<file path="src/rtl/shift_seq_pkg.sv">
// rtl/shift_seq_pkg.sv - shared state type and constants for the shift sequencer
package shift_seq_pkg;

    typedef enum logic [1:0] {
        IDLE  = 2'd0,
        LOAD  = 2'd1,
        SHIFT = 2'd2,
        DONE  = 2'd3
    } state_t;

    localparam logic       DIR_LEFT  = 1'b0;
    localparam logic       DIR_RIGHT = 1'b1;
    localparam logic [2:0] MAX_STEP  = 3'd7;

endpackage

</file>
<file path="src/rtl/shift_sequencer_shifter.sv">
// rtl/shift_sequencer_shifter.sv - 8-bit barrel shifter register with load and fill-bit shifting
module Shifter (
    input  logic       clk,
    input  logic       load,
    input  logic [7:0] in,
    input  logic       rshift,
    input  logic       lshift,
    input  logic [2:0] shiftnum,
    input  logic       inbit,
    output logic [7:0] out
);

    // Vacated bit positions take the value of inbit.
    always_ff @(posedge clk) begin
        if (load) begin
            out <= in;
        end else if (rshift) begin
            out <= (out >> shiftnum) | (inbit ? ~(8'hFF >> shiftnum) : 8'h00);
        end else if (lshift) begin
            out <= (out << shiftnum) | (inbit ? ~(8'hFF << shiftnum) : 8'h00);
        end
    end

endmodule

</file>
<file path="src/rtl/shift_sequencer.sv">
// rtl/shift_sequencer.sv - two-requester round-robin shift command sequencer; SHIFT_SEQ_ROTATE_EN enables rotate mode
module shift_sequencer
    import shift_seq_pkg::*;
#(
    parameter int AMT_W = 4
) (
    input  logic             clk,
    input  logic             rst_n,
    input  logic             req0_valid,
    output logic             req0_ready,
    input  logic [7:0]       req0_data,
    input  logic             req0_dir,
    input  logic [AMT_W-1:0] req0_amt,
    input  logic             req0_fill,
    input  logic             req0_rot,
    input  logic             req1_valid,
    output logic             req1_ready,
    input  logic [7:0]       req1_data,
    input  logic             req1_dir,
    input  logic [AMT_W-1:0] req1_amt,
    input  logic             req1_fill,
    input  logic             req1_rot,
    output logic             rsp_valid,
    input  logic             rsp_ready,
    output logic [7:0]       rsp_data,
    output logic             rsp_id,
    output logic             busy
);

`ifdef SHIFT_SEQ_ROTATE_EN
    localparam logic ROT_EN = 1'b1;
`else
    localparam logic ROT_EN = 1'b0;
`endif

    state_t           state, state_nxt;
    logic             ptr;
    logic             grant0, grant1, gid;
    logic             c_dir, c_fill, c_rot, c_id;
    logic [7:0]       c_data;
    logic [AMT_W-1:0] rem;
    logic [AMT_W-1:0] sel_amt;
    logic             sel_rot;
    logic             rot_mode;
    logic [2:0]       step;
    logic             sh_load, sh_rshift, sh_lshift, sh_inbit;
    logic [2:0]       sh_num;
    logic [7:0]       sh_out;

    // Pointer names the requester that wins when both are valid.
    assign grant0   = req0_valid & (~req1_valid | ~ptr);
    assign grant1   = req1_valid & (~req0_valid | ptr);
    assign gid      = grant1;
    assign sel_amt  = gid ? req1_amt : req0_amt;
    assign sel_rot  = ROT_EN & (gid ? req1_rot : req0_rot);
    assign rot_mode = ROT_EN & c_rot;

    always_comb begin
        step = sh_num_default();
        if (rot_mode) begin
            step = 3'd1;
        end else if (rem > AMT_W'(MAX_STEP)) begin
            step = MAX_STEP;
        end else begin
            step = rem[2:0];
        end
    end

    function automatic logic [2:0] sh_num_default();
        return 3'd0;
    endfunction

    always_ff @(posedge clk or negedge rst_n) begin
        if (!rst_n) begin
            state  <= IDLE;
            ptr    <= 1'b0;
            c_dir  <= DIR_LEFT;
            c_fill <= 1'b0;
            c_rot  <= 1'b0;
            c_id   <= 1'b0;
            c_data <= 8'h00;
            rem    <= '0;
        end else begin
            state <= state_nxt;
            if (state == IDLE && (grant0 || grant1)) begin
                c_dir  <= gid ? req1_dir  : req0_dir;
                c_fill <= gid ? req1_fill : req0_fill;
                c_data <= gid ? req1_data : req0_data;
                c_rot  <= sel_rot;
                c_id   <= gid;
                ptr    <= ~gid;
                // Rotation by a multiple of 8 is the identity, so only the low 3 bits count.
                rem    <= sel_rot ? (sel_amt & AMT_W'(3'd7)) : sel_amt;
            end else if (state == SHIFT) begin
                rem <= rem - AMT_W'(step);
            end
        end
    end

    always_comb begin
        state_nxt = state;
        sh_load   = 1'b0;
        sh_rshift = 1'b0;
        sh_lshift = 1'b0;
        sh_num    = 3'd0;
        sh_inbit  = c_fill;
        case (state)
            IDLE: begin
                if (grant0 || grant1) state_nxt = LOAD;
            end
            LOAD: begin
                sh_load   = 1'b1;
                state_nxt = (rem == '0) ? DONE : SHIFT;
            end
            SHIFT: begin
                sh_rshift = (c_dir == DIR_RIGHT);
                sh_lshift = (c_dir == DIR_LEFT);
                sh_num    = step;
                if (rot_mode) sh_inbit = (c_dir == DIR_RIGHT) ? sh_out[0] : sh_out[7];
                if (rem == AMT_W'(step)) state_nxt = DONE;
            end
            DONE: begin
                if (rsp_ready) state_nxt = IDLE;
            end
            default: state_nxt = IDLE;
        endcase
    end

    Shifter u_shifter (
        .clk      (clk),
        .load     (sh_load),
        .in       (c_data),
        .rshift   (sh_rshift),
        .lshift   (sh_lshift),
        .shiftnum (sh_num),
        .inbit    (sh_inbit),
        .out      (sh_out)
    );

    assign req0_ready = (state == IDLE) & grant0;
    assign req1_ready = (state == IDLE) & grant1;
    assign rsp_valid  = (state == DONE);
    assign rsp_data   = (state == DONE) ? sh_out : 8'h00;
    assign rsp_id     = (state == DONE) ? c_id : 1'b0;
    assign busy       = (state != IDLE);

endmodule

</file>
<file path="config.mk">
export PLATFORM = asap7
export DESIGN_NAME = shift_sequencer
export DESIGN_NICKNAME = d
export VERILOG_FILES = /design/src/rtl/shift_seq_pkg.sv /design/src/rtl/shift_sequencer_shifter.sv /design/src/rtl/shift_sequencer.sv
export SDC_FILE = /design/constraint.sdc
export NUM_CORES = 1
export LEC_CHECK = 0
export ABC_AREA = 1
export BUFFER_PORTS_ARGS = -buffer_cell BUFx2_ASAP7_75t_R
export CAP_MARGIN = 20
export CORE_MARGIN = 1.2
export CORE_UTILIZATION = 35
export CORNER = TC
export DETAILED_ROUTE_END_ITERATION = 10
export GPL_TIMING_DRIVEN = 0
export PLACE_DENSITY = 0.54
export SLEW_MARGIN = 20
export SYNTH_ARGS = -nofsm -noshare
export SYNTH_HDL_FRONTEND = slang
export SYNTH_SLANG_ARGS = --single-unit
</file>
<file path="constraint.sdc">
# times in ps, capacitances in fF
create_clock -name clk -period 320 [get_ports clk]
set_input_delay 64 -clock clk [delete_from_list [all_inputs] [get_ports clk]]
set_output_delay 64 -clock clk [all_outputs]
set_load 0.5 [all_outputs]
</file>
Word-level counts from Yosys, hierarchy flattened
Index checks and enable logic that the tools add are counted.

Add/sub/neg operators: 1. $mul: 0. Divide/modulo/power cells: 0. Order comparisons: 1. Equal/unequal tests: 7. Shifts and indexed selects: 4. Mux-type cells: 23. Bitwise gates (word level): 15. Reductions and logical operators: 8.

Operator list (number): 8-bit 2-to-1 mux (7); 8-bit NOT (2); 8-bit bitwise OR (2); 4-bit 2-to-1 mux (3); 2-bit one-hot mux with 4 select lines (1); 8-bit by 3-bit left shift with 8-bit output (1); 8-bit by 3-bit left shift with 8-bit output, first input constant (1); 8-bit by 3-bit right shift with 8-bit output (1); 8-bit by 3-bit right shift with 8-bit output, first input constant (1); 1-bit 2-to-1 mux (7); 2-bit 2-to-1 mux (3); 3-bit 2-to-1 mux (2); 2-bit by 1-bit != test with 1-bit output, second input constant (3); 1-bit NOT (5); 1-bit bitwise AND (4); 2-bit equality test, second input constant (2); 4-bit by 3-bit equality test with 1-bit output (1); 4-bit by 3-bit > comparator with 1-bit output, second input constant (1); 4-bit logical NOT (1); 2-bit nonzero test (2); 4-bit by 3-bit subtractor with 4-bit output (1); 3-bit AND reduction (1); 3-bit nonzero test (1); 2-bit by 1-bit equality test with 1-bit output, second input constant (1); other kinds (4) (5).

Register bits: 26. Bits in latches: 0. Bits in writable memories: 0. Bits in read-only memories: 0. Input bits: 35. Output and inout port bits: 13. Memories kept: 0.

Logic depth before layout (Yosys ltp)
Gate-level depths: netlist (run 1).

Depth after elaboration: 10. Depth in mapped cells: 11. Depth with buffers taken out: 9.

Cells and area by module
From an unflattened synthesis (run 1), not the netlist that was laid out.

Cells, all modules: 305. Area total of the unflattened synthesis: 37.485 um2.

Modules (own cells, without submodules): shift_sequencer (times used 1, cells an instance 141, area an instance 18.910 um2); Shifter (times used 1, cells an instance 164, area an instance 18.575 um2).

Least setup slack after synthesis (run 1)
Ideal clock, no wire load.

Kind: register to register. Start point: register state[1]. End point: register u_shifter.out[6]. Setup time: 20.9 ps. Arrival: 273.4 ps. Data required time: 299.1 ps. Path slack: 25.8 ps. Stages on the path, launching flop included: 10. Path buffers: 0. Clock period less this slack: 294.2 ps. Path through: DFFASRHQNx1 -> INVx5 -> NAND2x2 -> NOR2x1 -> NAND2x1 -> AOI21x1 -> NOR2x1 -> NAND2x1 -> OAI21x1 -> NAND2x1.

Cells in the longest elaborated chain, start to end: 9.

RTL lines: from (decl) (line shift_sequencer.sv:36) `state_t state, state_nxt;`; from (signal assigned) (line shift_sequencer.sv:84) `state <= state_nxt;`; 2-bit equality test (line shift_sequencer.sv:107) `case (state)`; 3-bit 2-to-1 mux (line shift_sequencer.sv:107); 8-bit by 3-bit left shift with 8-bit output (line shift_sequencer_shifter.sv:20) `out <= (out << shiftnum) | (inbit ? ~(8'hFF << shiftnum) : 8'h00);`; 8-bit NOT (line shift_sequencer_shifter.sv:20); 8-bit 2-to-1 mux (line shift_sequencer_shifter.sv:20); 8-bit bitwise OR (line shift_sequencer_shifter.sv:20); 8-bit 2-to-1 mux (line shift_sequencer_shifter.sv:19) `end else if (lshift) begin`; 8-bit 2-to-1 mux (line shift_sequencer_shifter.sv:17) `end else if (rshift) begin`; 8-bit 2-to-1 mux (line shift_sequencer_shifter.sv:15) `if (load) begin`; to (signal assigned) (line shift_sequencer_shifter.sv:16) `out <= in;`; to (signal assigned) (line shift_sequencer_shifter.sv:18) `out <= (out >> shiftnum) | (inbit ? ~(8'hFF >> shiftnum) : 8'h00);`; to (signal assigned) (line shift_sequencer_shifter.sv:20); to (decl) (line shift_sequencer_shifter.sv:10) `output logic [7:0] out`.

Several ways; a longest one is shown, not always the timed one. The select of a mux whose other input is x is not followed. A chain may end at the register's enable or synchronous reset.

Worst setup path in the final report (run 1)
Start point: register state[0]. End point: output req0_ready.

Cells in the longest elaborated chain, start to end: 2.

RTL lines: 2-bit logical NOT (line shift_sequencer.sv:140) `assign req0_ready = (state == IDLE) & grant0;`; 1-bit bitwise AND (line shift_sequencer.sv:140); to (decl) (line shift_sequencer.sv:10) `output logic req0_ready,`.

Every way passes these cells.

==> results of run 1 <==
## worst register-to-register path, stage delays in order, from the launching register on
cell and delay (ps):
DFFASRHQNx1_ASAP7_75t_R 68, BUFx3_ASAP7_75t_R 31, INVx5_ASAP7_75t_R 14, NAND2x2_ASAP7_75t_R 29, NOR2x2_ASAP7_75t_R 46, NOR2x2_ASAP7_75t_R 34, OAI21x1_ASAP7_75t_R 18, NAND2x1_ASAP7_75t_R 20
NOR3x1_ASAP7_75t_R 18, OAI21x1_ASAP7_75t_R 16
## per-stage QoR
| step | setup TNS (ps) | instances | utilization | hold WS, ps | area (µm²) |
|---|---|---|---|---|---|
| after floorplan | 0 | 309 | - | 42.8 | 35.7 |
| after global placement | -13.7 | 426 | 0.425 | 57.2 | 41.0 |
| after detailed placement | -8.86 | 426 | 0.425 | 57.8 | 41.0 |
| after CTS | 0 | 433 | 0.433 | 9.99 | 41.8 |
| after global routing | -5.20 | 435 | 0.436 | 10.4 | 42.1 |
| final | 0 | 435 | 0.436 | 8.98 | 42.1 |
## logic make-up (layout without fill, tap and decap cells)
kind of cell,Yosys count,count (layout),share of synthesized area
xor gates and xnor gates,1,1,0.00459
DFF,26,26,0.262
AOI/OAI and AO/OA,104,104,0.338
and+or+nand+nor,111,111,0.314
other,1,18,0.00125
buffers and inverters,49,103,0.0797
## what timing repair did
| action | 4_1_cts | 5_1_grt |
|---|---|---|
| pin swaps | 0 | 1 |
| cloned | 0 | 0 |
| setup endpoints to repair | 15 | 3 |
| setup buffers | 3 | 2 |
| resized for setup | 4 | 2 |
## metal layers
| layer | part of all wire | up-vias | track usage |
|---|---|---|---|
| M7 | 0 | - | 0 |
| M6 | 0 | 0 | 0 |
| M5 | 0.017 | 0 | 0.0111 |
| M4 | 0.090 | 15 | 0.0189 |
| M3 | 0.47 | 116 | 0.131 |
| M2 | 0.42 | 1537 | 0.164 |
| M1 | - | 1100 | - |
## flip-flops by register name (all words and copies together), names as in the netlist
register and flops:
ptr 1, c_fill 1, rem 4, u_shifter.out 8, state 2, c_dir 1
c_id 1, c_data 8
## worst max path at each step
stage	start	to	slack [ps]	cells after the start
after floorplan	state[1]	u_shifter.out[6]	26	9
after global placement	state[1]	u_shifter.out[6]	-7	9
after detailed placement	state[1]	u_shifter.out[6]	-5	9
after CTS	state[0]	req0_ready	2	6
after global routing	state[1]	u_shifter.out[2]	-4	9
final	state[0]	req0_ready	9	6
## synthesized netlist by cell type, drive strengths merged
master,count
OR4,1
AOI22,5
AO221,6
OR3,5
BUF,10
AND2,16
OA21,10
XOR2,1
OA22,3
NAND2,37
AO32,2
AO21,22
AOI211,1
TIEHI,1
OAI21,37
DFFHQN,8
AND4,1
NOR3,5
DFFASRHQN,18
INV,39
AOI21,18
NAND3,3
NOR2,38
AND3,5
## power breakdown
part / internal, mW / switching (mW)
Clock: 0.0202 / 0.0302
Sequential: 0.180 / 0.0439
Combinational: 0.299 / 0.464
## final cells by class
cell class,count,area (µm²),area share
well taps,72,2.10,0.0499
inverters,39,1.84,0.0436
multi-input cells,216,23.1,0.549
repair buffers,50,3.72,0.0883
plain buffers,10,0.991,0.0236
tie cells,18,0.787,0.0187
clock buffers,4,0.394,0.00935
flip-flops and latches,26,9.16,0.218
==> report_table.html, run 1 <==
<table>
<tr><th>Metric</th><th>Value</th></tr>
<tr><th colspan="2">Place</th></tr>
<tr><td>Port buffer count</td><td>45</td></tr>
<tr><td>GPL Wtd Cong</td><td>0.613</td></tr>
<tr><td>Worst setup slack before clock tree synthesis</td><td>-5.04 ps</td></tr>
<tr><td>Placed wire-length estimate</td><td>676 µm</td></tr>
<tr><th colspan="2">Critical path</th></tr>
<tr><td>Worst path required time</td><td>256 ps</td></tr>
<tr><td>Startpoint Class</td><td>flop</td></tr>
<tr><td>Critical-path maximum fanout</td><td>10</td></tr>
<tr><td>Number of buffers and inverters on the critical path</td><td>3</td></tr>
<tr><td>CP delay by family, top</td><td>flip-flops</td></tr>
<tr><td>Critical Path AT</td><td>247 ps</td></tr>
<tr><td>Startpoint-to-endpoint class of the critical path</td><td>reg2out</td></tr>
<tr><td>Chain of cells forming the critical path</td><td>BUFx6f, NAND2x2, NOR2x2, NAND2x2, INVx3, BUFx2</td></tr>
<tr><td>Reg2Reg Launch Point</td><td>state[1]</td></tr>
<tr><td>CP peak stage delay</td><td>69 ps</td></tr>
<tr><td>Kind of end point of the critical path</td><td>output port</td></tr>
<tr><td>Crit path top cell by count</td><td>NAND2x2_ASAP7_75t_R</td></tr>
<tr><td>Reg-to-reg slack, setup</td><td>11 ps</td></tr>
<tr><td>Slowest cell on the critical path</td><td>DFFASRHQNx1_ASAP7_75t_R</td></tr>
<tr><td>FF-to-FF path depth</td><td>9</td></tr>
<tr><td>Worst R2R End</td><td>u_shifter.out[2]</td></tr>
<tr><th colspan="2">STA</th></tr>
<tr><td>Number of failing hold endpoints at the final stage</td><td>0</td></tr>
<tr><td>Transition time at the pin with the least slew margin</td><td>81.6 ps</td></tr>
<tr><td>Post-layout minimum cycle time</td><td>311 ps</td></tr>
<tr><td>RSZ-0062 raised after global routing</td><td>yes</td></tr>
<tr><td>Normalized max-slew margin</td><td>0.745</td></tr>
<tr><td>Final setup vio count</td><td>0</td></tr>
<tr><td>Worst path setup slack after routing</td><td>9.04 ps</td></tr>
<tr><td>Pins Over Slew Limit</td><td>0</td></tr>
<tr><td>Share of the clock period used by the worst path after layout</td><td>0.972</td></tr>
<tr><td>Fmax achieved</td><td>3220 MHz</td></tr>
<tr><td>Final Skew</td><td>6.61 ps</td></tr>
<tr><th colspan="2">Logic synthesis</th></tr>
<tr><td>Biggest area contributors in the synthesized netlist</td><td>DFFASRHQNx1_ASAP7_75t_R 20%, OAI21x1_ASAP7_75t_R 12%, NOR2x1_ASAP7_75t_R 8.3%, NAND2x1_ASAP7_75t_R 7.8%, DFFHQNx1_ASAP7_75t_R 6.7%</td></tr>
<tr><td>Post-synthesis register bit count</td><td>26</td></tr>
<tr><td>Synthesized area divided by synthesized cell count</td><td>0.120 µm²</td></tr>
<tr><td>Share of synthesized area occupied by flip-flops and latches</td><td>0.262</td></tr>
<tr><td>Area share of the largest cell type after synthesis</td><td>0.195</td></tr>
<tr><td>Post-synthesis instance total</td><td>292</td></tr>
<tr><td>Number of synthesis warnings</td><td>1</td></tr>
<tr><td>Netlist cell types</td><td>31</td></tr>
<tr><td>Netlist area before placement</td><td>34.9 µm²</td></tr>
<tr><td>Yosys top cell by area</td><td>DFFASRHQNx1_ASAP7_75t_R</td></tr>
<tr><th colspan="2">Layout</th></tr>
<tr><td>Most common cell after layout, fill and taps aside</td><td>BUFx2_ASAP7_75t_R</td></tr>
<tr><td>Antenna cells</td><td>0</td></tr>
<tr><td>Fraction of layout cells with a size suffix above 1</td><td>0.309</td></tr>
<tr><td>Nets</td><td>399</td></tr>
<tr><td>Layout overhead on the synthesized area</td><td>20.5%</td></tr>
<tr><td>Most frequent cells in the layout</td><td>52 x BUFx2_ASAP7_75t_R, 37 x OAI21x1_ASAP7_75t_R, 35 x INVx1_ASAP7_75t_R</td></tr>
<tr><td>Final-layout fill cell count</td><td>553</td></tr>
<tr><th colspan="2">Floorplan</th></tr>
<tr><td>DIE AREA</td><td>153 µm²</td></tr>
<tr><td>Overall die width</td><td>12.4 µm</td></tr>
<tr><td>Initial Utilization</td><td>0.362</td></tr>
<tr><td>Chip Height</td><td>12.4 µm</td></tr>
<tr><td>Number of placement rows</td><td>36</td></tr>
<tr><td>Boundary Pins</td><td>48</td></tr>
<tr><td>Area of the core</td><td>96.6 µm²</td></tr>
<tr><th colspan="2">Clock tree</th></tr>
<tr><td>Number of buffers added by the clock tree synthesis step</td><td>3</td></tr>
<tr><td>Hold-fix buffers at CTS</td><td>0</td></tr>
<tr><td>H-tree levels</td><td>1</td></tr>
<tr><td>Number of clock sinks</td><td>26</td></tr>
<tr><td>Clock root buffer</td><td>BUFx2_ASAP7_75t_R</td></tr>
<tr><td>Clock tree from TritonCTS</td><td>done</td></tr>
<tr><td>Worst-skew pair later-pin latency</td><td>53 ps</td></tr>
<tr><td>CTS clk-pin slew, worst paths</td><td>49 ps</td></tr>
<tr><td>Worst-case clock buffer depth</td><td>2</td></tr>
<tr><th colspan="2">Drt</th></tr>
<tr><td>Routed len/inst</td><td>1.90 µm</td></tr>
<tr><td>First-iteration detailed-routing DRC count</td><td>35</td></tr>
<tr><td>Detailed-route vias per instance</td><td>6.36</td></tr>
<tr><td>DRC Markers</td><td>0</td></tr>
<tr><td>Routed wl M4</td><td>74 µm</td></tr>
<tr><td>Detailed-routing wirelength on M2</td><td>347 µm</td></tr>
<tr><td>Detailed-route via count</td><td>2768</td></tr>
<tr><td>Aggregate routed wire length</td><td>826 µm</td></tr>
<tr><td>Antenna-violating nets left</td><td>0</td></tr>
<tr><td>Iteration count of the initial detailed-routing pass</td><td>3</td></tr>
<tr><td>Routed wl M3</td><td>390 µm</td></tr>
<tr><th colspan="2">Global routing</th></tr>
<tr><td>Global-route wire length before repair</td><td>1.32 mm</td></tr>
<tr><td>Total gr overflow</td><td>0</td></tr>
<tr><td>Largest net degree at the start of global routing</td><td>19</td></tr>
<tr><td>Vias in the first global route</td><td>2625</td></tr>
<tr><td>Aggregate global-route resource usage</td><td>0.0669</td></tr>
<tr><th colspan="2">Run</th></tr>
<tr><td>Count of maximum capacitance violations</td><td>0</td></tr>
<tr><th colspan="2">Status</th></tr>
<tr><td>Run status</td><td>completed</td></tr>
<tr><th colspan="2">Pwr</th></tr>
<tr><td>Static Leakage</td><td>30.2 nW</td></tr>
<tr><td>Total power divided by cell area</td><td>24600 mW/mm²</td></tr>
<tr><td>Peak VDD IR</td><td>6.57 mV</td></tr>
<tr><td>Overall power after layout</td><td>1.04 mW</td></tr>
<tr><th colspan="2">Worst hold path</th></tr>
<tr><td>Type of the worst min-delay path</td><td>in2async</td></tr>
</table>
(Power assumes the default switching activity.)
==> inputs of run 2 (changes only) <==
--- a/config.mk
+++ b/config.mk
@@ -5,7 +5,6 @@
 export SDC_FILE = /design/constraint.sdc
 export NUM_CORES = 1
 export LEC_CHECK = 0
-export ABC_AREA = 1
 export BUFFER_PORTS_ARGS = -buffer_cell BUFx2_ASAP7_75t_R
 export CAP_MARGIN = 20
 export CORE_MARGIN = 1.2
==> run 2 against run 1 <==
  * Register-to-register slack barely moved
  * Count of clock-buffer cells in the layout is the same
  * Largest cell class unchanged
  * Critical endpoint is now rsp_data[0]
  * Combinational power increased by 3.8%
  * Utilization grew 0.59 points
  * Highest routed layer unchanged
==> report_table.html, run 2 <==
<table>
<tr><th>Metric</th><th>Value</th></tr>
<tr><th colspan="2">Logic synthesis</th></tr>
<tr><td>Netlist cell types</td><td>46 (was 31)</td></tr>
<tr><td>Share of synthesized area occupied by flip-flops and latches</td><td>0.279 (was 0.262)</td></tr>
<tr><td>Biggest area contributors in the synthesized netlist</td><td>DFFASRHQNx1_ASAP7_75t_R 21%, DFFHQNx1_ASAP7_75t_R 7.1%, AND2x2_ASAP7_75t_R 6.1%, NAND2x1_ASAP7_75t_R 5.3%, AO21x1_ASAP7_75t_R 4.5% (was DFFASRHQNx1_ASAP7_75t_R 20%, OAI21x1_ASAP7_75t_R 12%, NOR2x1_ASAP7_75t_R 8.3%, NAND2x1_ASAP7_75t_R 7.8%, DFFHQNx1_ASAP7_75t_R 6.7%)</td></tr>
<tr><td>Commonest cells in the netlist</td><td>29 x INVx1_ASAP7_75t_R, 23 x AND2x2_ASAP7_75t_R, 20 x NAND2x1_ASAP7_75t_R (was 37 x OAI21x1_ASAP7_75t_R, 35 x INVx1_ASAP7_75t_R, 33 x NOR2x1_ASAP7_75t_R)</td></tr>
<tr><td>Synthesized area divided by synthesized cell count</td><td>0.127 µm² (was 0.120 µm²)</td></tr>
<tr><td>Async S/R FF share, synth</td><td>0.692 (unchanged)</td></tr>
<tr><td>Post-synthesis register bit count</td><td>26 (unchanged)</td></tr>
<tr><td>Most numerous cell in the Yosys netlist</td><td>INVx1_ASAP7_75t_R (was OAI21x1_ASAP7_75t_R)</td></tr>
<tr><td>Number of synthesis warnings</td><td>1 (unchanged)</td></tr>
<tr><td>Yosys top cell by area</td><td>DFFASRHQNx1_ASAP7_75t_R (unchanged)</td></tr>
<tr><td>Area share of the largest cell type after synthesis</td><td>0.208 (was 0.195)</td></tr>
<tr><td>Post-synthesis instance total</td><td>259 (was 292)</td></tr>
<tr><td>Netlist area before placement</td><td>32.9 µm² (was 34.9 µm²)</td></tr>
<tr><td>Most instantiated flip-flop cell in the synthesis netlist</td><td>DFFASRHQNx1_ASAP7_75t_R (unchanged)</td></tr>
<tr><th colspan="2">Place</th></tr>
<tr><td>Placed cell area</td><td>38.9 µm² (was 41.0 µm²)</td></tr>
<tr><td>Port buffer count</td><td>45 (unchanged)</td></tr>
<tr><td>GPL Wtd Cong</td><td>0.616 (was 0.613)</td></tr>
<tr><td>Placed wire-length estimate</td><td>664 µm (was 676 µm)</td></tr>
<tr><td>Worst setup slack before clock tree synthesis</td><td>-3.76 ps (was -5.04 ps)</td></tr>
<tr><td>Placed Instances</td><td>391 (was 426)</td></tr>
<tr><th colspan="2">Clock tree</th></tr>
<tr><td>Clock root buffer</td><td>BUFx2_ASAP7_75t_R (unchanged)</td></tr>
<tr><td>Worst-case clock buffer depth</td><td>2 (unchanged)</td></tr>
<tr><td>Worst-skew pair later-pin latency</td><td>54 ps (was 53 ps)</td></tr>
<tr><td>Hold-fix buffers at CTS</td><td>0 (unchanged)</td></tr>
<tr><td>Number of buffers added by the clock tree synthesis step</td><td>3 (unchanged)</td></tr>
<tr><td>CTS clk-pin slew, worst paths</td><td>44 ps (was 49 ps)</td></tr>
<tr><td>H-tree levels</td><td>1 (unchanged)</td></tr>
<tr><td>Clock tree from TritonCTS</td><td>done (unchanged)</td></tr>
<tr><td>Number of clock sinks</td><td>26 (unchanged)</td></tr>
<tr><th colspan="2">Drt</th></tr>
<tr><td>DR top layer</td><td>M5 (unchanged)</td></tr>
<tr><td>Detailed-routing wirelength on M2</td><td>323 µm (was 347 µm)</td></tr>
<tr><td>Detailed-route via count</td><td>2772 (was 2768)</td></tr>
<tr><td>Routed len/inst</td><td>2.13 µm (was 1.90 µm)</td></tr>
<tr><td>First-iteration detailed-routing DRC count</td><td>76 (was 35)</td></tr>
<tr><td>Routed wl M3</td><td>405 µm (was 390 µm)</td></tr>
<tr><td>Antenna-violating nets left</td><td>0 (unchanged)</td></tr>
<tr><td>DRC Markers</td><td>0 (unchanged)</td></tr>
<tr><td>Aggregate routed wire length</td><td>853 µm (was 826 µm)</td></tr>
<tr><td>Detailed-route vias per instance</td><td>6.93 (was 6.36)</td></tr>
<tr><td>Routed wl M4</td><td>87 µm (was 74 µm)</td></tr>
<tr><td>Iteration count of the initial detailed-routing pass</td><td>4 (was 3)</td></tr>
<tr><th colspan="2">STA</th></tr>
<tr><td>Normalized max-slew margin</td><td>0.733 (was 0.745)</td></tr>
<tr><td>Share of the clock period used by the worst path after layout</td><td>0.970 (was 0.972)</td></tr>
<tr><td>Pins Over Slew Limit</td><td>0 (unchanged)</td></tr>
<tr><td>Number of failing hold endpoints at the final stage</td><td>0 (unchanged)</td></tr>
<tr><td>RSZ-0062 raised after global routing</td><td>no (was yes)</td></tr>
<tr><td>Final setup vio count</td><td>0 (unchanged)</td></tr>
<tr><td>Fmax achieved</td><td>3220 MHz (about the same)</td></tr>
<tr><td>Post-layout minimum cycle time</td><td>310 ps (was 311 ps)</td></tr>
<tr><td>Worst path setup slack after routing</td><td>9.74 ps (was 9.04 ps)</td></tr>
<tr><td>Hold_ws</td><td>11.1 ps (was 8.98 ps)</td></tr>
<tr><td>Final Skew</td><td>7.32 ps (was 6.61 ps)</td></tr>
<tr><td>Transition time at the pin with the least slew margin</td><td>85.4 ps (was 81.6 ps)</td></tr>
<tr><th colspan="2">Global routing</th></tr>
<tr><td>Vias in the first global route</td><td>2656 (was 2625)</td></tr>
<tr><td>Aggregate global-route resource usage</td><td>0.0689 (was 0.0669)</td></tr>
<tr><td>Global-route wire length before repair</td><td>1.31 mm (was 1.32 mm)</td></tr>
<tr><td>Largest net degree at the start of global routing</td><td>19 (unchanged)</td></tr>
<tr><td>Total gr overflow</td><td>0 (unchanged)</td></tr>
<tr><th colspan="2">Floorplan</th></tr>
<tr><td>DIE AREA</td><td>146 µm² (was 153 µm²)</td></tr>
<tr><td>Chip Height</td><td>12.1 µm (was 12.4 µm)</td></tr>
<tr><td>Area of the core</td><td>90.8 µm² (was 96.6 µm²)</td></tr>
<tr><td>Initial Utilization</td><td>0.362 (about the same)</td></tr>
<tr><td>Overall die width</td><td>12.1 µm (was 12.4 µm)</td></tr>
<tr><td>Number of placement rows</td><td>35 (was 36)</td></tr>
<tr><td>Boundary Pins</td><td>48 (unchanged)</td></tr>
<tr><th colspan="2">Layout</th></tr>
<tr><td>Most common cell after layout, fill and taps aside</td><td>BUFx2_ASAP7_75t_R (unchanged)</td></tr>
<tr><td>Regs by FF count</td><td>c_data x8, u_shifter.out x8, rem x4 (unchanged)</td></tr>
<tr><td>Fraction of layout cells with a size suffix above 1</td><td>0.455 (was 0.309)</td></tr>
<tr><td>Most frequent cells in the layout</td><td>52 x BUFx2_ASAP7_75t_R, 28 x INVx1_ASAP7_75t_R, 23 x AND2x2_ASAP7_75t_R (was 52 x BUFx2_ASAP7_75t_R, 37 x OAI21x1_ASAP7_75t_R, 35 x INVx1_ASAP7_75t_R)</td></tr>
<tr><td>Antenna cells</td><td>0 (unchanged)</td></tr>
<tr><td>Layout overhead on the synthesized area</td><td>22.1% (was 20.5%)</td></tr>
<tr><td>Nets</td><td>366 (was 399)</td></tr>
<tr><td>Final-layout fill cell count</td><td>526 (was 553)</td></tr>
<tr><td>Utilization after layout</td><td>0.442 (was 0.436)</td></tr>
<tr><td>Non-Filler Cell Area, Final</td><td>40.1 µm² (was 42.1 µm²)</td></tr>
<tr><td>Count of non-filler cells in the finished layout</td><td>400 (was 435)</td></tr>
<tr><th colspan="2">Critical path</th></tr>
<tr><td>CP delay by family, top</td><td>buffers and inverters (was flip-flops)</td></tr>
<tr><td>Startpoint Class</td><td>flop (unchanged)</td></tr>
<tr><td>Startpoint-to-endpoint class of the critical path</td><td>reg2out (unchanged)</td></tr>
<tr><td>Reg-to-reg slack, setup</td><td>11 ps (about the same)</td></tr>
<tr><td>Critical-path maximum fanout</td><td>10 (unchanged)</td></tr>
<tr><td>Critical Path AT</td><td>246 ps (was 247 ps)</td></tr>
<tr><td>Chain of cells forming the critical path</td><td>BUFx6f, BUFx12f, OR2x6, INVx6, AND2x2, BUFx2 (was BUFx6f, NAND2x2, NOR2x2, NAND2x2, INVx3, BUFx2)</td></tr>
<tr><td>Slowest cell on the critical path</td><td>DFFASRHQNx1_ASAP7_75t_R (unchanged)</td></tr>
<tr><td>Worst path required time</td><td>256 ps (about the same)</td></tr>
<tr><td>CP peak stage delay</td><td>69 ps (about the same)</td></tr>
<tr><td>Kind of end point of the critical path</td><td>output port (unchanged)</td></tr>
<tr><td>Number of buffers and inverters on the critical path</td><td>4 (was 3)</td></tr>
<tr><th colspan="2">Pwr</th></tr>
<tr><td>Peak VDD IR</td><td>5.40 mV (was 6.57 mV)</td></tr>
<tr><td>Static Leakage</td><td>30.0 nW (was 30.2 nW)</td></tr>
<tr><td>Total power divided by cell area</td><td>26300 mW/mm² (was 24600 mW/mm²)</td></tr>
<tr><th colspan="2">Worst hold path</th></tr>
<tr><td>Type of the worst min-delay path</td><td>in2async (unchanged)</td></tr>
<tr><th colspan="2">Status</th></tr>
<tr><td>Run status</td><td>completed (unchanged)</td></tr>
<tr><th colspan="2">Run</th></tr>
<tr><td>Count of maximum capacitance violations</td><td>0 (unchanged)</td></tr>
</table>
[run 2: power by group]
part | leakage [nW] | internal [mW] | total (mW) | switching (mW)
combinational | 24.7 | 0.391 | 0.792 | 0.401
clock | 0.341 | 0.0154 | 0.0465 | 0.0310
sequential | 4.97 | 0.176 | 0.216 | 0.0394
[run 2: cell type report]
cell class,count,area [µm²],share of cell area
Buffer,14,1.79,0.0447
Sequential cell,26,9.16,0.228
Tie cell,18,0.787,0.0196
Timing Repair Buffer,52,3.92,0.0977
Multi-Input combinational cell,184,20.5,0.510
Tap cell,70,2.04,0.0509
Inverter,31,1.52,0.0378
Clock buffer,4,0.335,0.00836
Timing Repair inverter,1,0.102,0.00254
[run 2: path summary, 6_finish.rpt]
kind | start | end | cells past startpoint
max | state[1] | rsp_data[0] | 6
min | rst_n | state[1] | 1
max reg2reg | state[1] | u_shifter.out[4] | 9
min reg2reg | c_data[7] | c_data[7] | 1
max in group asynchronous | rst_n | c_data[7] | 1
min in group clk | req1_data[4] | c_data[4] | 2
[run 2: cell families (layout without fill, tap and decap cells)]
family | count (synthesis) | after routing | synth area share
other cells | 1 | 18 | 0.00133
simple gates | 92 | 92 | 0.264
buf+inv | 48 | 102 | 0.102
flops | 26 | 26 | 0.279
compound gates | 92 | 92 | 0.354
[run 2: repair_timing]
item	in CTS	in global routing
pin swaps	2	1
setup buffers	7	0
gates resized for setup	8	5
cloned	0	1
endpoints found under the setup margin	12	10
[run 2: worst register-to-register path: cells and delay by family (launching register included)]
family	cells	stage delay [ps]
and+or+nand+nor	3	93
buffers and inverters	4	81
DFF	1	67
AOI/OAI and AO/OA	2	75
[run 2: per-stage QoR]
step	setup TNS, ps	power [mW]
3_3_place_gp	-20.7	0.975
5_1_grt	0	1.09
4_1_cts	0	1.04
6_report	0	1.05
2_1_floorplan	0	0.858
3_5_place_dp	-20.1	0.971
[run 2: per-layer routing]
| layer | vias to the layer above | track usage |
|---|---|---|
| M1 | 1071 | - |
| M2 | 1475 | 0.156 |
| M3 | 190 | 0.140 |
| M4 | 36 | 0.0178 |
| M5 | 0 | 0.0200 |
| M6 | 0 | 0 |
| M7 | - | 0 |
==> inputs of run 3 (changes only) <==
--- a/config.mk
+++ b/config.mk
@@ -8,11 +8,12 @@
 export BUFFER_PORTS_ARGS = -buffer_cell BUFx2_ASAP7_75t_R
 export CAP_MARGIN = 20
 export CORE_MARGIN = 1.2
-export CORE_UTILIZATION = 35
+export CORE_UTILIZATION = 55
 export CORNER = TC
+export CTS_CLUSTER_SIZE = 16
 export DETAILED_ROUTE_END_ITERATION = 10
 export GPL_TIMING_DRIVEN = 0
-export PLACE_DENSITY = 0.54
+export PLACE_DENSITY = 0.78
 export SLEW_MARGIN = 20
 export SYNTH_ARGS = -nofsm -noshare
 export SYNTH_HDL_FRONTEND = slang
==> run 3 against run 2 <==
  * Cell area decreased by 0.80%
  * First-iteration DRC count increased by 130%
  * Maximum frequency decreased by 0.74%
  * Critical path depth increased by 2
  * Critical path type is now reg2reg
  * Register-to-register slack got worse by 3 ps
  * Power decreased by 0.57%
  * Sequential power about the same
  * Via count increased by 0.90%
  * Flip-flop and latch count unchanged
  * Global-route usage increased by 2.8 points
  * Utilization increased by 24 points
==> report_table.html, run 3 (synthesis gave the netlist of run 2 again) <==
<table>
<tr><th>Metric</th><th>Value</th></tr>
<tr><th colspan="2">Status</th></tr>
<tr><td>Run status</td><td>completed (unchanged)</td></tr>
<tr><th colspan="2">Layout</th></tr>
<tr><td>Final-layout fill cell count</td><td>340 (was 526)</td></tr>
<tr><td>Most frequent cells in the layout</td><td>52 x BUFx2_ASAP7_75t_R, 28 x INVx1_ASAP7_75t_R, 23 x AND2x2_ASAP7_75t_R (unchanged)</td></tr>
<tr><td>Utilization after layout</td><td>0.687 (was 0.442)</td></tr>
<tr><td>Combined flip-flop and latch cell area</td><td>9.16 µm² (unchanged)</td></tr>
<tr><td>Nets</td><td>368 (was 366)</td></tr>
<tr><td>Layout overhead on the synthesized area</td><td>21.1% (was 22.1%)</td></tr>
<tr><td>Most common cell after layout, fill and taps aside</td><td>BUFx2_ASAP7_75t_R (unchanged)</td></tr>
<tr><td>Regs by FF count</td><td>c_data x8, u_shifter.out x8, rem x4 (unchanged)</td></tr>
<tr><td>Fraction of layout cells with a size suffix above 1</td><td>0.455 (about the same)</td></tr>
<tr><td>Total area of multi-input combinational cells</td><td>20.4 µm² (was 20.5 µm²)</td></tr>
<tr><td>Antenna cells</td><td>0 (unchanged)</td></tr>
<tr><th colspan="2">Pwr</th></tr>
<tr><td>Combinational share of power</td><td>0.755 (was 0.751)</td></tr>
<tr><td>Int Power</td><td>584 µW (was 583 µW)</td></tr>
<tr><td>Total power divided by cell area</td><td>26300 mW/mm² (about the same)</td></tr>
<tr><td>Peak VDD IR</td><td>5.05 mV (was 5.40 mV)</td></tr>
<tr><td>Clock share of power</td><td>0.039 (was 0.044)</td></tr>
<tr><td>Overall power after layout</td><td>1.05 mW (about the same)</td></tr>
<tr><td>Switching component of the power</td><td>465 µW (was 472 µW)</td></tr>
<tr><td>Switching Fraction</td><td>0.443 (was 0.447)</td></tr>
<tr><td>Proportion of power drawn by flip-flops and latches</td><td>0.207 (was 0.205)</td></tr>
<tr><td>Static Leakage</td><td>30.2 nW (was 30.0 nW)</td></tr>
<tr><th colspan="2">STA</th></tr>
<tr><td>Final setup vio count</td><td>0 (unchanged)</td></tr>
<tr><td>Fmax achieved</td><td>3200 MHz (was 3220 MHz)</td></tr>
<tr><td>RSZ-0062 raised after global routing</td><td>no (unchanged)</td></tr>
<tr><td>Post-layout minimum cycle time</td><td>313 ps (was 310 ps)</td></tr>
<tr><td>Normalized max-slew margin</td><td>0.739 (was 0.733)</td></tr>
<tr><td>Pins Over Slew Limit</td><td>0 (unchanged)</td></tr>
<tr><td>Transition time at the pin with the least slew margin</td><td>83.7 ps (was 85.4 ps)</td></tr>
<tr><td>Share of the clock period used by the worst path after layout</td><td>0.977 (was 0.970)</td></tr>
<tr><td>Final Skew</td><td>5.45 ps (was 7.32 ps)</td></tr>
<tr><td>Number of failing hold endpoints at the final stage</td><td>0 (unchanged)</td></tr>
<tr><td>Total Negative Setup Slacks</td><td>0 ps (unchanged)</td></tr>
<tr><th colspan="2">Floorplan</th></tr>
<tr><td>Chip Height</td><td>10.1 µm (was 12.1 µm)</td></tr>
<tr><td>DIE AREA</td><td>103 µm² (was 146 µm²)</td></tr>
<tr><td>Number of placement rows</td><td>28 (was 35)</td></tr>
<tr><td>Initial Utilization</td><td>0.567 (was 0.362)</td></tr>
<tr><td>Area of the core</td><td>58.0 µm² (was 90.8 µm²)</td></tr>
<tr><td>Overall die width</td><td>10.1 µm (was 12.1 µm)</td></tr>
<tr><td>Boundary Pins</td><td>48 (unchanged)</td></tr>
<tr><th colspan="2">Place</th></tr>
<tr><td>Port buffer count</td><td>45 (unchanged)</td></tr>
<tr><td>GPL Wtd Cong</td><td>0.586 (was 0.616)</td></tr>
<tr><td>Placed wire-length estimate</td><td>619 µm (was 664 µm)</td></tr>
<tr><th colspan="2">Clock tree</th></tr>
<tr><td>CTS clk-pin slew, worst paths</td><td>46 ps (was 44 ps)</td></tr>
<tr><td>Worst-skew pair later-pin latency</td><td>52 ps (was 54 ps)</td></tr>
<tr><td>Number of buffers added by the clock tree synthesis step</td><td>3 (unchanged)</td></tr>
<tr><td>Worst-case clock buffer depth</td><td>2 (unchanged)</td></tr>
<tr><td>H-tree levels</td><td>1 (unchanged)</td></tr>
<tr><td>Clock root buffer</td><td>BUFx2_ASAP7_75t_R (unchanged)</td></tr>
<tr><td>Number of clock sinks</td><td>26 (unchanged)</td></tr>
<tr><td>Clock tree from TritonCTS</td><td>done (unchanged)</td></tr>
<tr><th colspan="2">Critical path</th></tr>
<tr><td>Critical Path AT</td><td>367 ps (was 246 ps)</td></tr>
<tr><td>Slowest cell on the critical path</td><td>DFFASRHQNx1_ASAP7_75t_R (unchanged)</td></tr>
<tr><td>Chain of cells forming the critical path</td><td>BUFx3, INVx4, BUFx4f, OR3x1, BUFx2, AO32x1, OR3x1, AO221x1 (was BUFx6f, BUFx12f, OR2x6, INVx6, AND2x2, BUFx2)</td></tr>
<tr><td>Kind of end point of the critical path</td><td>flop (was output port)</td></tr>
<tr><td>Crit path top cell by count</td><td>OR3x1_ASAP7_75t_R</td></tr>
<tr><td>CP peak stage delay</td><td>75 ps (was 69 ps)</td></tr>
<tr><td>Startpoint-to-endpoint class of the critical path</td><td>reg2reg (was reg2out)</td></tr>
<tr><td>Worst path required time</td><td>374 ps (was 256 ps)</td></tr>
<tr><td>Critical-path maximum fanout</td><td>10 (unchanged)</td></tr>
<tr><td>Startpoint Class</td><td>flop (unchanged)</td></tr>
<tr><th colspan="2">Drt</th></tr>
<tr><td>Aggregate routed wire length</td><td>801 µm (was 853 µm)</td></tr>
<tr><td>Detailed-route via count</td><td>2797 (was 2772)</td></tr>
<tr><td>Routed len/inst</td><td>2.06 µm (was 2.13 µm)</td></tr>
<tr><td>Antenna-violating nets left</td><td>0 (unchanged)</td></tr>
<tr><td>DRC Markers</td><td>0 (unchanged)</td></tr>
<tr><td>First-iteration detailed-routing DRC count</td><td>173 (was 76)</td></tr>
<tr><td>Detailed-route vias per instance</td><td>7.21 (was 6.93)</td></tr>
<tr><td>Iteration count of the initial detailed-routing pass</td><td>4 (unchanged)</td></tr>
<tr><th colspan="2">Global routing</th></tr>
<tr><td>Total gr overflow</td><td>0 (unchanged)</td></tr>
<tr><td>Largest net degree at the start of global routing</td><td>19 (unchanged)</td></tr>
<tr><td>Aggregate global-route resource usage</td><td>0.0972 (was 0.0689)</td></tr>
<tr><td>Vias in the first global route</td><td>2632 (was 2656)</td></tr>
<tr><td>Global-route wire length before repair</td><td>1.27 mm (was 1.31 mm)</td></tr>
<tr><th colspan="2">Run</th></tr>
<tr><td>Count of maximum capacitance violations</td><td>0 (unchanged)</td></tr>
<tr><th colspan="2">Worst hold path</th></tr>
<tr><td>Type of the worst min-delay path</td><td>in2async (unchanged)</td></tr>
</table>
[run 3: cell types whose count changed in the layout (fill, tap and decap cells not counted), sizes merged]
| cell | previous run | this run |
|---|---|---|
| BUF | 70 | 72 |
[run 3: critical path: cells and delay by family (launching register included)]
kind | cells | cell delay [ps]
compound gates | 2 | 65
buf+inv | 4 | 105
flops | 1 | 75
simple gates | 2 | 68
[run 3: power by group through the flow]
stage               sequential [mW]  clock [mW]  combinational (mW)
floorplan                     0.218           0               0.640
global placement              0.224           0               0.738
detailed placement            0.225           0               0.741
CTS                           0.216      0.0413               0.762
global route                  0.219      0.0446               0.824
finish                        0.217      0.0406               0.791
[run 3: layer usage]
metal,vias up,track usage,wire length [µm]
M3,242,0.209,400
M6,0,0,0
M4,25,0.0290,102
M2,1455,0.214,274
M5,0,0.0138,23
M1,1075,-,-
M7,-,0,0
[run 3: worst paths after layout]
path	slack [ps]	cells after the start	startpoint	end
max reg2reg	7	8	state[0]	u_shifter.out[5]
min reg2reg	57	1	c_data[6]	c_data[6]
min in group clk	31	2	req1_data[1]	c_data[1]
min	11	1	rst_n	c_id
max	7	8	state[0]	u_shifter.out[5]
max in group asynchronous	281	1	rst_n	state[0]
[run 3: what timing repair did]
item,in CTS,in global routing
gates resized for setup,8,2
setup endpoints to repair,10,7
setup buffers,3,6
pin swaps,2,1
hold buffers,0,0
endpoints found under the hold margin,0,0
[run 3: area by class of cell]
type	count	area share
inverter	31	0.0381
sequential	26	0.230
clock buffer	3	0.00549
clock inverter	1	0.00183
tap	56	0.0410
buffer	15	0.0487
tie	18	0.0198
multi-input combinational	184	0.513
timing repair buffer	54	0.102
[run 3: through the flow]
stage | setup slack [ps] | instance area (µm²) | hold slack (ps) | std cells
6_report | 7.42 | 39.8 | 10.9 | 388
5_1_grt | 0.895 | 39.8 | 9.82 | 388
4_1_cts | 2.37 | 39.1 | 12.5 | 382
3_5_place_dp | 4.29 | 38.5 | 59.7 | 377
3_3_place_gp | 5.15 | 38.5 | 59.3 | 377
2_1_floorplan | 28.1 | 33.6 | 42.8 | 276
